## config.mk

```make
export PLATFORM = ihp-sg13g2
export DESIGN_NAME = systolic_sched
export DESIGN_NICKNAME = d
export VERILOG_FILES = /design/src/rtl/systolic_sched.sv
export SDC_FILE = /design/constraint.sdc
export NUM_CORES = 1
export LEC_CHECK = 0
export BUFFER_PORTS_ARGS = -buffer_cell sg13g2_buf_2
export CORE_MARGIN = 18
export CORE_UTILIZATION = 40
export DETAILED_ROUTE_END_ITERATION = 10
export PLACE_DENSITY = 0.66
export SKIP_LAST_GASP = 1
export SYNTH_ARGS = -nofsm -noshare
export SYNTH_HDL_FRONTEND = slang
export SYNTH_SLANG_ARGS = --single-unit
```

## constraint.sdc

```tcl
create_clock -name clk -period 1.29 [get_ports clk]
set_input_delay 0.258 -clock clk [delete_from_list [all_inputs] [get_ports clk]]
set_output_delay 0.258 -clock clk [all_outputs]
set_load 0.005 [all_outputs]
```

## src/rtl/systolic_sched.sv

```systemverilog
// Sequencer for an N x N systolic PE array: clears the PEs, streams skewed A/B operands, snapshots C, drains results.
// Optional cycle counter output perf_cycles is built when SYSTOLIC_SCHED_PERF_EN is defined.
module systolic_sched #(
    parameter int N          = 2,
    parameter int REG_WIDTH  = 8,
    parameter int OUT_WIDTH  = REG_WIDTH * 2,
    localparam int ADDR_W    = (N > 2) ? $clog2(N) : 1
) (
    input  logic                         clk,
    input  logic                         reset,
    input  logic                         start,
    output logic                         busy,
    output logic                         done,
    output logic                         mem_rd_en,
    output logic [ADDR_W-1:0]            mem_addr,
    input  logic [N*REG_WIDTH-1:0]       a_mem_data,
    input  logic [N*REG_WIDTH-1:0]       b_mem_data,
    output logic                         pe_clear,
    output logic [N*REG_WIDTH-1:0]       a_edge,
    output logic [N*REG_WIDTH-1:0]       b_edge,
    input  logic [N*N*OUT_WIDTH-1:0]     c_flat,
    output logic [OUT_WIDTH-1:0]         res_data,
    output logic                         res_valid,
    input  logic                         res_ready,
    output logic                         res_last
`ifdef SYSTOLIC_SCHED_PERF_EN
    ,
    output logic [15:0]                  perf_cycles
`endif
);

    localparam int CNT_W = $clog2(N * N + 3 * N);
    localparam int IDX_W = $clog2(N * N);
    localparam logic [CNT_W-1:0] FEED_LAST = CNT_W'(3 * N - 3);
    localparam logic [CNT_W-1:0] OUT_LAST  = CNT_W'(N * N - 1);
    localparam logic [CNT_W-1:0] N_C       = CNT_W'(N);

    typedef enum logic [2:0] {IDLE, CLEAR, FEED, SNAP, OUT} state_t;

    state_t                         state_q, state_d;
    logic [CNT_W-1:0]               cnt_q, cnt_d;
    logic                           done_q, done_d;
    logic [N*N-1:0][OUT_WIDTH-1:0]  buf_q, buf_d;
    logic [CNT_W-1:0]               cnt_nxt;
    logic                           accept_start;
    logic                           feed_load;
    logic                           clear_st;

    // A start coinciding with the done pulse is dropped.
    assign accept_start = (state_q == IDLE) && start && !done_q;
    assign cnt_nxt      = cnt_q + CNT_W'(1);
    assign feed_load    = (state_q == FEED) && (cnt_q < N_C);
    assign clear_st     = (state_q == CLEAR);

    always_comb begin
        state_d = state_q;
        cnt_d   = cnt_q;
        done_d  = 1'b0;
        buf_d   = buf_q;
        unique case (state_q)
            IDLE:  if (accept_start) state_d = CLEAR;
            CLEAR: begin
                state_d = FEED;
                cnt_d   = '0;
            end
            FEED: begin
                if (cnt_q == FEED_LAST) begin
                    state_d = SNAP;
                    cnt_d   = '0;
                end else begin
                    cnt_d = cnt_nxt;
                end
            end
            SNAP: begin
                buf_d   = c_flat;
                state_d = OUT;
            end
            OUT: begin
                if (res_ready) begin
                    if (cnt_q == OUT_LAST) begin
                        state_d = IDLE;
                        done_d  = 1'b1;
                        cnt_d   = '0;
                    end else begin
                        cnt_d = cnt_nxt;
                    end
                end
            end
            default: state_d = IDLE;
        endcase
    end

    always_ff @(posedge clk) begin
        if (reset) begin
            state_q <= IDLE;
            cnt_q   <= '0;
            done_q  <= 1'b0;
            buf_q   <= '0;
        end else begin
            state_q <= state_d;
            cnt_q   <= cnt_d;
            done_q  <= done_d;
            buf_q   <= buf_d;
        end
    end

    always_comb begin
        mem_rd_en = 1'b0;
        mem_addr  = '0;
        if (clear_st) begin
            mem_rd_en = 1'b1;
        end else if ((state_q == FEED) && (cnt_nxt < N_C)) begin
            mem_rd_en = 1'b1;
            mem_addr  = cnt_nxt[ADDR_W-1:0];
        end
    end

    assign busy      = (state_q != IDLE);
    assign done      = done_q;
    assign pe_clear  = clear_st;
    assign res_valid = (state_q == OUT);
    assign res_last  = res_valid && (cnt_q == OUT_LAST);
    assign res_data  = res_valid ? buf_q[cnt_q[IDX_W-1:0]] : '0;

    // Lane i is skewed by i register stages; lane 0 has no skew and forwards
    // the operand buffer's registered read data straight to the edge.
    for (genvar i = 0; i < N; i++) begin : g_lane
        logic [REG_WIDTH-1:0] a_in, b_in;
        assign a_in = feed_load ? a_mem_data[i*REG_WIDTH +: REG_WIDTH] : '0;
        assign b_in = feed_load ? b_mem_data[i*REG_WIDTH +: REG_WIDTH] : '0;

        if (i == 0) begin : g_direct
            assign a_edge[REG_WIDTH-1:0] = a_in;
            assign b_edge[REG_WIDTH-1:0] = b_in;
        end else begin : g_dly
            logic [i-1:0][REG_WIDTH-1:0] a_sh_q, a_sh_d, b_sh_q, b_sh_d;

            always_comb begin
                a_sh_d = '0;
                b_sh_d = '0;
                if (!clear_st) begin
                    a_sh_d[0] = a_in;
                    b_sh_d[0] = b_in;
                    for (int s = 1; s < i; s++) begin
                        a_sh_d[s] = a_sh_q[s-1];
                        b_sh_d[s] = b_sh_q[s-1];
                    end
                end
            end

            always_ff @(posedge clk) begin
                if (reset) begin
                    a_sh_q <= '0;
                    b_sh_q <= '0;
                end else begin
                    a_sh_q <= a_sh_d;
                    b_sh_q <= b_sh_d;
                end
            end

            assign a_edge[i*REG_WIDTH +: REG_WIDTH] = a_sh_q[i-1];
            assign b_edge[i*REG_WIDTH +: REG_WIDTH] = b_sh_q[i-1];
        end
    end

`ifdef SYSTOLIC_SCHED_PERF_EN
    logic [15:0] perf_q, perf_d;

    always_comb begin
        perf_d = perf_q;
        if (accept_start)  perf_d = '0;
        else if (busy)     perf_d = perf_q + 16'd1;
    end

    always_ff @(posedge clk) begin
        if (reset) perf_q <= '0;
        else       perf_q <= perf_d;
    end

    assign perf_cycles = perf_q;
`endif

endmodule
```

=== After elaboration in Yosys (flattened, before gate mapping) ===
Index checks and enable logic that the tools add are counted.

* Register bits after elaboration: 88
* Bits of input ports: 100
* Output and inout bits: 55
* Word-level logic and storage cells: 56

* Add/subtract/negate cells: 1
* $lt $le $gt $ge: 3
* Eq/ne operators: 9
* Multiplexer cells: 18
* Bitwise operators: 3
* Reductions and logical operators: 13

{| class="wikitable"
|+ Operators by type and width
! operator !! count
|-
| binary-select mux 16 bit (select 2 bit) || 1
|-
| two-way mux 16 bit || 2
|-
| two-way mux 8 bit || 2
|-
| case mux 3 bit (5 select lines) || 1
|-
| two-way mux 3 bit || 4
|-
| case mux 4 bit (3 select lines) || 1
|-
| < comparator 4 x 2 -> 1 bit, second input constant || 2
|-
| two-way mux 4 bit || 2
|-
| == test 3 x 2 -> 1 bit, second input constant || 2
|-
| nonzero test 3 bit || 2
|-
| OR reduction 3 bit || 2
|-
| logical AND 1 bit || 5
|-
| two-way mux 1 bit || 5
|-
| adder 4 x 1 -> 4 bit, second input constant || 1
|-
| == test 4 x 2 -> 1 bit, second input constant || 1
|-
| inequality test 2 x 1 -> 1 bit, second input constant || 2
|-
| inequality test 2 bit, second input constant || 2
|-
| AND reduction 4 bit || 1
|-
| == test 3 x 1 -> 1 bit, second input constant || 1
|-
| == test 3 bit, second input constant || 1
|-
| zero test 3 bit || 1
|-
| < comparator 2 x 3 -> 1 bit, second input constant || 1
|-
| inverter 1 bit || 3
|-
| AND reduction 2 bit || 1
|-
| zero test 1 bit || 1
|}

=== Longest topological paths before layout ===
Gate-level depths: netlist (run 1).

* Word-level depth: 5
* Mapped depth: 7
* Depth with buffers taken out: 5

=== Worst setup path after synthesis (run 1) ===
No wires, ideal clock.

* Path type: register -> output
* Start point: register cnt_q[0]
* End point: output res_data[10]
* Arrival: 0.922 ns
* Data required time: 1.032 ns
* Setup slack: 0.110 ns
* Stages on the path, launching flop included: 5
* Buffers on the path: 2
* Path through: dfrbpq_1 > buf_1 > buf_1 > mux4_1 > and2_1

* Cells in the longest elaborated chain, start to end: 3

{| class="wikitable"
|+ RTL lines
! what !! RTL line !! RTL
|-
| start: declaration || 41 || <nowiki>logic [CNT_W-1:0] cnt_q, cnt_d;</nowiki>
|-
| start signal: assignment || 101 || <nowiki>cnt_q <= cnt_d;</nowiki>
|-
| binary-select mux 16 bit (select 2 bit) || 123 || <nowiki>assign res_data = res_valid ? buf_q[cnt_q[IDX_W-1:0]] : '0;</nowiki>
|-
| two-way mux 16 bit (not written as such) || 123 ||
|-
| two-way mux 16 bit || 123 ||
|-
| end: declaration || 22 || <nowiki>output logic [OUT_WIDTH-1:0] res_data,</nowiki>
|}

No other way between the ends. The select of a mux whose other input is x is not followed.

=== Worst setup path in the final report (run 1) ===
* Start point: register state_q[0]
* End point: output mem_addr

* Cells in the longest elaborated chain, start to end: 4
* Elaborated cells between the ends (all ways): 5
* Classes of those cells: eq/ne (2); mux (2); reduce/logical (1)

{| class="wikitable"
|+ RTL lines
! what !! RTL line !! RTL
|-
| start: declaration || 40 || <nowiki>state_t state_q, state_d;</nowiki>
|-
| start signal: assignment || 100 || <nowiki>state_q <= state_d;</nowiki>
|-
| == test 3 x 2 -> 1 bit || 112 || <nowiki>end else if ((state_q == FEED) && (cnt_nxt < N_C)) begin</nowiki>
|-
| logical AND 1 bit || 112 ||
|-
| two-way mux 1 bit || 112 ||
|-
| two-way mux 1 bit (*) || 110 || <nowiki>if (clear_st) begin</nowiki>
|-
| end: declaration || 15 || <nowiki>output logic [ADDR_W-1:0] mem_addr,</nowiki>
|}

Mark *: on every way between the ends. The rest lies on a longest branch, timed or not.

==> impl_metrics.json, run 1 <==
{
  "status": "finished, violations left",
  "violations": "fanout limit, setup timing",
  "dr_wl_metal3_um": 7810,
  "skew_ns": 0.00521,
  "wl_metal2_um": 9770,
  "rsz0062_at_grt": "yes",
  "crit_arrival_ns": 1.18,
  "grt_max_degree": 17,
  "fin_crit_ns": 1.44,
  "gr-usage-all-layers_pct": 7.97,
  "avgViaCountPerCell": 5.03,
  "comb_power_share_pct": 9.6,
  "hold_path.class": "input pin to register",
  "rows": 36,
  "place_congestion": 0.599,
  "switching_share_pct": 15.8,
  "min_period_over_period_pct": 111,
  "wl_metal4_um": 115,
  "synth-seq-cells": 88,
  "irDropWorstVdd_v": 0.00524,
  "avgSynthCellArea_sq_um": 17.7,
  "ys_seq_area_share_pct": 56.0,
  "die_x_um": 175,
  "dp_hpwl_um": 14400,
  "p_seq_share_pct": 63.0,
  "antenna_found_initial": 0,
  "max_clock_freq_mhz": 696,
  "grt_pass1_wl_um": 27200,
  "drive_above_1_share_pct": 29.5,
  "htree_levels": 4,
  "num_antenna_cells": 0,
  "tns_ns": -4.32,
  "slew_headroom_pct": 90.5,
  "drt_iter0_drc": 123,
  "clock_sinks": 88,
  "post-route-util_pct": 57.3,
  "num_vias": 3720,
  "syn_to_final_growth_pct": 40.1,
  "intPower_w": 0.00507,
  "grt_overflow_total": 0,
  "synth_flop_cell": "dfrbpq_1",
  "grt_pass1_vias": 3972,
  "hold_buffers": 0,
  "clock_path_buffers": 2,
  "wl_per_cell_um": 23.9,
  "pwr-share-clk_pct": 27.4,
  "drv_fanout": 1,
  "cp_data_required_time_ns": 1.03,
  "yosys.area.top_type": "dfrbpq_1",
  "ios": 155,
  "critical_path.max_stage_delay_ns": 0.19,
  "syn-instance-count": 435,
  "portBuffers": 154,
  "start_kind": "register",
  "cts_root_buf": "buf_4",
  "synth.top_cell.area_share_pct": 56.0,
  "ys_types": 28,
  "routed_wl_um": 17700,
  "tap_cells": 0,
  "cp_max_fo": 8,
  "drcViolationCount": 0,
  "maxCapViolCount": 0,
  "fin_ws_ns": -0.147,
  "cp_slowest_cell": "nor4_2",
  "switchingPower_w": 0.000949,
  "dp_cells": 696,
  "hold_viol": 0,
  "crit_path_cell_trace": "nand2b_2 > nor4_2 > buf_2 > nor2b_1 > buf_2",
  "worst_path_most_repeated_cell": "buf_2",
  "p_per_area_nw_per_um2": 558,
  "yosysMostFrequentCell": "nand2_1",
  "die-area_sq_um": 30500,
  "drt-pass1-iter-count": 4,
  "die_y_um": 175,
  "setup_violations": 36,
  "finalNonFillerCells": 740,
  "crit_path_end_kind": "primary output",
  "fin_nets": 834,
  "clk_latency_ns": 0.34,
  "synth_area_leaders": "dfrbpq_1 56%, nand2_1 13%, a21oi_1 8.0%, mux4_1 7.9%, and2_1 6.3%",
  "coreArea_sq_um": 18800,
  "numCtsBuffers": 17,
  "start_util_pct": 40.9,
  "worst_pin_slew_ns": 0.237,
  "critPathKind": "register to primary output",
  "synthTopCellsByCount": "133 x nand2_1, 88 x dfrbpq_1, 68 x a21oi_1",
  "clk_pin_slew_ns": 0.04,
  "slew_violations": 0,
  "ant_nets": 0,
  "p_leak_nw": 561,
  "synth_area_sq_um": 7690,
  "cts_tree": "done",
  "yosysWarningCount": 1
}
## layer usage
| layer | global-route usage (%) | vias to the layer above | part of all wire (%) |
|---|---|---|---|
| Metal2 | 20.4 | 1647 | 55 |
| Metal4 | 0 | 0 | 0.65 |
| Metal3 | 12.5 | 30 | 44 |
| Metal5 | 0 | - | 0 |
| Metal1 | - | 2043 | - |
## cells by family (layout without fill, tap and decap cells)
kind of cell | count (synthesis) | in the layout | share of synthesized area (%)
compound gates | 76 | 76 | 9.08
mux | 17 | 17 | 8.16
flops | 88 | 88 | 56.0
buf+inv | 36 | 254 | 3.58
other cells | 1 | 88 | 0.0943
simple gates | 215 | 215 | 22.7
xor+xnor | 2 | 2 | 0.377
## metrics by stage
step | total power, W | setup WS [ns] | instance area, sq um | hold WS [ns]
2_1_floorplan | 0.00411 | 0.110 | 8320 | 0.277
3_3_place_gp | 0.00433 | 0.110 | 9960 | 0.287
3_5_place_dp | 0.00434 | 0.0410 | 9960 | 0.290
4_1_cts | 0.00602 | -0.159 | 10600 | 0.0504
5_1_grt | 0.00624 | -0.249 | 10800 | 0.0276
6_report | 0.00602 | -0.147 | 10800 | 0.0632
## repair_timing
action	4_1_cts	5_1_grt
pin swaps	19	4
setup buffers	9	11
gates resized for setup	21	24
endpoints found under the setup margin	37	86
## power by group through the flow
stage	clock [W]	combinational, W	sequential, W
floorplan	0	0.000289	0.00382
global placement	0	0.000504	0.00383
detailed placement	0	0.000508	0.00383
CTS	0.00169	0.000537	0.00379
global route	0.00182	0.000625	0.00379
finish	0.00165	0.000576	0.00379
## cell type report
| type | count | area [sq um] |
|---|---|---|
| inverter | 3 | 21.8 |
| clock inverter | 8 | 43.5 |
| timing repair buffer | 226 | 2240 |
| clock buffer | 17 | 392 |
| fill | 1047 | 8030 |
| tie | 88 | 639 |
| multi-input combinational | 310 | 3130 |
| sequential | 88 | 4320 |
## worst paths after layout
| kind | from | to | slack, ns | cells after the start |
|---|---|---|---|---|
| setup reg to reg | state_q[0] | cnt_q[2] | 0.04 | 8 |
| hold reg to reg | buf_q[42] | buf_q[42] | 0.30 | 2 |
| hold / removal | a_mem_data[12] | g_lane[1].g_dly.a_sh_q[4] | 0.06 | 2 |
| setup / recovery | state_q[0] | mem_addr | -0.15 | 5 |
## placed cells by master (no fill, tap or decap), types with 2 or more instances in the layout
master and n:
o21ai_1 6, buf_1 40, and2_1 51, buf_8 27
nand4_1 2, tiehi 88, mux4_1 16, buf_4 6
nand2_1 133, nand2b_2 3, dfrbpq_2 5, inv_1 10
or2_1 2, nor2_1 2, nand3b_1 3, nor2b_1 5
and2_2 2, a21oi_1 68, dfrbpq_1 83, nor2b_2 2
nor3_1 4, buf_16 2, buf_2 168
## worst max-delay path, delay by kind of cell, from the launching register on
family | cells | cell delay (ns)
AND/OR/NAND/NOR | 3 | 0.42
buffers and inverters | 2 | 0.23
flip-flops | 1 | 0.18
## sequential cells by signal, indices dropped and copies added, names as in the netlist
signal and count:
buf_q 64, g_lane.g_dly.a_sh_q 8, g_lane.g_dly.b_sh_q 8, cnt_q 4, state_q 3, done 1
Note: power is estimated with default switching activity, not from simulation.
==> inputs of run 2 (changes only) <==
==> constraint.sdc (replaced) <==
create_clock -name clk -period 1.8 [get_ports clk]
set_input_delay 0.36 -clock clk [delete_from_list [all_inputs] [get_ports clk]]
set_output_delay 0.36 -clock clk [all_outputs]
set_load 0.005 [all_outputs]
==> impl_metrics.json, run 2 (synthesis gave the netlist of run 1 again) <==
{
  "slew_violations": 0,
  "whs_path_depth": 2,
  "die_x_um": 175,
  "grt.metal4_usage_pct": 0,
  "critical_path.max_stage_delay_ns": 0.26,
  "grt_pass1_wl_um": 26700,
  "cts_tree": "done",
  "top_regs": "buf_q: 64 flops, g_lane.g_dly.a_sh_q: 8 flops, g_lane.g_dly.b_sh_q: 8 flops",
  "max_clock_freq_mhz": 599,
  "drcViolationCount": 0,
  "grt_busiest_layer": "Metal2",
  "p_seq_share_pct": 64.0,
  "portBuffers": 154,
  "irDropWorstVdd_v": 0.0102,
  "fin_crit_ns": 1.67,
  "largest_reg_flops": 64,
  "clock_path_buffers": 2,
  "grt_overflow_total": 0,
  "start_util_pct": 40.9,
  "crit_path_end_kind": "primary output",
  "start_kind": "register",
  "hold_path.class": "input pin to register",
  "worst_pin_slew_ns": 0.254,
  "die_y_um": 175,
  "wl_metal4_um": 124,
  "clk_pin_slew_ns": 0.04,
  "drt-pass1-iter-count": 4,
  "grt_pass1_vias": 3842,
  "regMostFlops": "buf_q",
  "rows": 36,
  "switchingPower_w": 0.000664,
  "avgViaCountPerCell": 5.04,
  "gr-usage-all-layers_pct": 7.83,
  "setup_violations": 0,
  "ios": 155,
  "maxCapViolCount": 0,
  "intPower_w": 0.00358,
  "crit_path_cell_trace": "buf_4 > buf_1 > mux4_1 > and2_1 > buf_2",
  "min_period_over_period_pct": 92.7,
  "p_leak_nw": 575,
  "drv_fanout": 1,
  "comb_power_share_pct": 8.2,
  "place_congestion": 0.602,
  "numCtsBuffers": 17,
  "power_w": 0.00425,
  "wl_per_cell_um": 24.2,
  "cp_slowest_cell": "dfrbpq_1",
  "rrSetupSlack_ns": 0.40,
  "hold_buffers": 0,
  "coreArea_sq_um": 18800,
  "clock_sinks": 88,
  "num_antenna_cells": 0,
  "hold_viol": 0,
  "worst_r2r_path_depth": 7,
  "hold_slack_ns": 0.164,
  "crit_arrival_ns": 1.31,
  "cts_root_buf": "buf_4",
  "rsz0062_at_grt": "yes",
  "dr_wl_metal3_um": 7560,
  "status": "finished, violations left",
  "num_vias": 3603,
  "fin_nets": 809,
  "die-area_sq_um": 30500,
  "dp_hpwl_um": 14300,
  "routed_wl_um": 17300,
  "p_per_area_nw_per_um2": 414,
  "slew_headroom_pct": 89.9,
  "use_metal2_pct": 20.1,
  "drive_above_1_share_pct": 25.9,
  "switching_share_pct": 15.6,
  "critPathKind": "register to primary output",
  "grt_max_degree": 17,
  "final_cell_mix": "162 x buf_2, 133 x nand2_1, 88 x tiehi, 87 x dfrbpq_1, 68 x a21oi_1",
  "fillers": 1103,
  "tns_ns": 0,
  "antenna_found_initial": 0,
  "tap_cells": 0,
  "metal3_usage_pct": 12.1,
  "violations": "fanout limit",
  "cp_max_fo": 8,
  "ant_nets": 0,
  "pwr-share-clk_pct": 27.8,
  "final_common_cell": "buf_2",
  "htree_levels": 4,
  "wl_metal2_um": 9610,
  "drt_iter0_drc": 116,
  "skew_ns": 0.00305,
  "syn_to_final_growth_pct": 33.5,
  "cp_data_required_time_ns": 1.44,
  "post-route-util_pct": 54.6,
  "clk_latency_ns": 0.34
}
run 2: final timing paths:
check,from,to
setup / recovery,cnt_q[1],res_data[0]
hold / removal,b_mem_data[15],g_lane[1].g_dly.b_sh_q[7]
setup reg to reg,state_q[1],buf_q[12]
hold reg to reg,buf_q[53],buf_q[53]
run 2: power by group through the flow:
stage | Clock (W) | Sequential, W | Combinational [W]
detailed placement | 0 | 0.00275 | 0.000344
global route | 0.00129 | 0.00272 | 0.000381
floorplan | 0 | 0.00274 | 0.000207
global placement | 0 | 0.00275 | 0.000341
finish | 0.00118 | 0.00272 | 0.000348
CTS | 0.00121 | 0.00272 | 0.000346
run 2: worst max-delay path, delay by kind of cell, from the launching register on:
kind | cells | cell delay, ns
buffers and inverters | 3 | 0.45
flip-flops | 1 | 0.26
multiplexers | 1 | 0.18
AND/OR/NAND/NOR | 1 | 0.09
run 2: what timing repair did:
action                                  CTS  global route
endpoints found under the hold margin     0             0
setup buffers                             0             2
endpoints found under the setup margin   12            33
pin swaps                                 0             1
resized for setup                         0             6
run 2: through the flow:
stage	std cells	setup WS, ns	cell area (sq um)
after floorplan	522	0.518	8320
after global routing	715	-0.00443	10300
final	715	0.131	10300
after detailed placement	688	0.331	9800
after global placement	688	0.339	9800
after CTS	713	-0.0406	10200
run 2: routing by layer:
metal	up-vias	share of wire, %
Metal1	1992	-
Metal2	1584	56
Metal3	27	44
Metal4	0	0.72
Metal5	-	0
run 2: area by class of cell:
class	count	area [sq um]	share of cell area [%]
Timing Repair Buffer	201	1760	17.1
Clock buffer	17	392	3.82
Sequential cell	88	4310	42.0
Multi-Input combinational cell	310	3100	30.2
Inverter	3	18.1	0.177
Tie cell	88	639	6.22
Clock inverter	8	43.5	0.424
==> inputs of run 3 (changes only) <==
--- a/config.mk
+++ b/config.mk
@@ -5,7 +5,7 @@
 export SDC_FILE = /design/constraint.sdc
 export NUM_CORES = 1
 export LEC_CHECK = 0
-export BUFFER_PORTS_ARGS = -buffer_cell sg13g2_buf_2
+export BUFFER_PORTS_ARGS = -buffer_cell sg13g2_buf_1
 export CORE_MARGIN = 18
 export CORE_UTILIZATION = 40
 export DETAILED_ROUTE_END_ITERATION = 10
==> impl_metrics.json, run 3 (synthesis gave the netlist of run 1 again) <==
{
  "fin_crit_ns": 1.70,
  "fin_nets": 812,
  "power_w": 0.00423,
  "violations": "fanout limit",
  "final_common_cell": "buf_1",
  "cpLargestDelayFamily": "simple AND/OR/NAND/NOR gates",
  "maxCapViolCount": 0,
  "die_y_um": 175,
  "tap_cells": 0,
  "hold_viol": 0,
  "critical_path.max_stage_delay_ns": 0.24,
  "clk_latency_ns": 0.34,
  "max_clock_freq_mhz": 590,
  "drt_iter0_drc": 138,
  "avgViaCountPerCell": 5.01,
  "grt_overflow_total": 0,
  "ant_nets": 0,
  "ios": 155,
  "place_congestion": 0.599,
  "start_util_pct": 40.9,
  "clock_sinks": 88,
  "slew_violations": 0,
  "p_leak_nw": 582,
  "drive_above_1_share_pct": 4.32,
  "slew_headroom_pct": 90.7,
  "rsz0062_at_grt": "no",
  "htree_levels": 4,
  "crit_path_cell_trace": "nand2b_1 > nor4_2 > buf_2 > buf_1 > and2_1 > buf_1",
  "final_cell_mix": "194 x buf_1, 133 x nand2_1, 88 x tiehi, 87 x dfrbpq_1, 68 x a21oi_1",
  "finalNonFillerCells": 718,
  "rows": 36,
  "routed_wl_um": 17200,
  "crit_arrival_ns": 1.34,
  "dr_wl_metal3_um": 7430,
  "portBuffers": 154,
  "die-area_sq_um": 30500,
  "cts_root_buf": "buf_4",
  "cp_data_required_time_ns": 1.44,
  "clock_path_buffers": 2,
  "grt_pass1_vias": 3941,
  "drv_fanout": 1,
  "hold_path.class": "input pin to register",
  "worst_pin_slew_ns": 0.233,
  "drcViolationCount": 0,
  "num_vias": 3594,
  "cp_slowest_cell": "dfrbpq_1",
  "clk_pin_slew_ns": 0.04,
  "cts_tree": "done",
  "setup_violations": 0,
  "fillers": 1100,
  "wl_metal2_um": 9530,
  "tns_ns": 0,
  "skew_ns": 0.00672,
  "antenna_found_initial": 0,
  "critPathKind": "register to primary output",
  "num_antenna_cells": 0,
  "dp_cells": 690,
  "syn_to_final_growth_pct": 30.0,
  "cp_max_fo": 8,
  "numCtsBuffers": 17,
  "largest_reg_flops": 64,
  "regMostFlops": "buf_q",
  "drt-pass1-iter-count": 4,
  "dp_hpwl_um": 14200,
  "wl_metal4_um": 260,
  "min_period_over_period_pct": 94.2,
  "coreArea_sq_um": 18800,
  "crit_path_end_kind": "primary output",
  "p_per_area_nw_per_um2": 423,
  "start_kind": "register",
  "gr-usage-all-layers_pct": 7.74,
  "status": "finished, violations left",
  "wl_per_cell_um": 24.0,
  "top_regs": "buf_q: 64 flops, g_lane.g_dly.a_sh_q: 8 flops, g_lane.g_dly.b_sh_q: 8 flops",
  "grt_pass1_wl_um": 26700,
  "path_buf_inv": 3,
  "die_x_um": 175,
  "grt_max_degree": 17,
  "irDropWorstVdd_v": 0.00584,
  "worst_path_most_repeated_cell": "buf_1"
}
==> run 3: cell types whose count changed in the layout (fill, tap and decap cells not counted) <==
| cell | before | now |
|---|---|---|
| nor2b_2 | 2 | 1 |
| nor2b_1 | 5 | 6 |
| buf_2 | 162 | 10 |
| buf_1 | 38 | 194 |
| buf_4 | 2 | 1 |
==> run 3: what timing repair did <==
item | CTS | global route
setup buffers | 0 | 3
cloned | 0 | 0
pin swaps | 0 | 1
endpoints found under the setup margin | 2 | 32
hold buffers | 0 | 0
gates resized for setup | 1 | 8
==> run 3: worst paths after layout <==
path | slack [ns] | startpoint | depth (start not counted) | endpoint
hold reg to reg | 0.30 | buf_q[62] | 2 | buf_q[62]
hold / removal | 0.16 | a_mem_data[13] | 2 | g_lane[1].g_dly.a_sh_q[5]
setup / recovery | 0.10 | state_q[0] | 6 | b_edge[1]
setup reg to reg | 0.35 | state_q[1] | 7 | buf_q[19]
==> run 3: through the flow <==
step / util, % / setup slack [ns] / hold slack (ns) / cell area [sq um]
2_1_floorplan: - / 0.518 / 0.277 / 8320
3_3_place_gp: 50.6 / 0.362 / 0.285 / 9530
3_5_place_dp: 50.6 / 0.364 / 0.291 / 9530
4_1_cts: 53.0 / 0.0000239 / 0.149 / 9960
5_1_grt: 53.2 / 0.00721 / 0.117 / 10000
6_report: 53.2 / 0.104 / 0.163 / 10000
==> run 3: final cells by class <==
class	instances	area, sq um	area share, %
Clock inverter	8	43.5	0.435
Sequential cell	88	4310	43.1
Inverter	3	18.1	0.181
Clock buffer	17	392	3.92
Timing Repair Buffer	204	1500	15.0
Multi-Input combinational cell	310	3100	31.0
Tie cell	88	639	6.38
==> run 3: report_power, final <==
part           switching (W)  total (W)  internal [W]
Clock               0.000502    0.00119      0.000683
Sequential         0.0000182    0.00272       0.00270
Combinational       0.000153   0.000323      0.000170
==> run 3: per-layer routing <==
| metal | share of wire, % | track usage (%) |
|---|---|---|
| Metal2 | 55 | 19.9 |
| Metal3 | 43 | 11.9 |
| Metal4 | 1.5 | 0.119 |
| Metal5 | 0.046 | 0 |
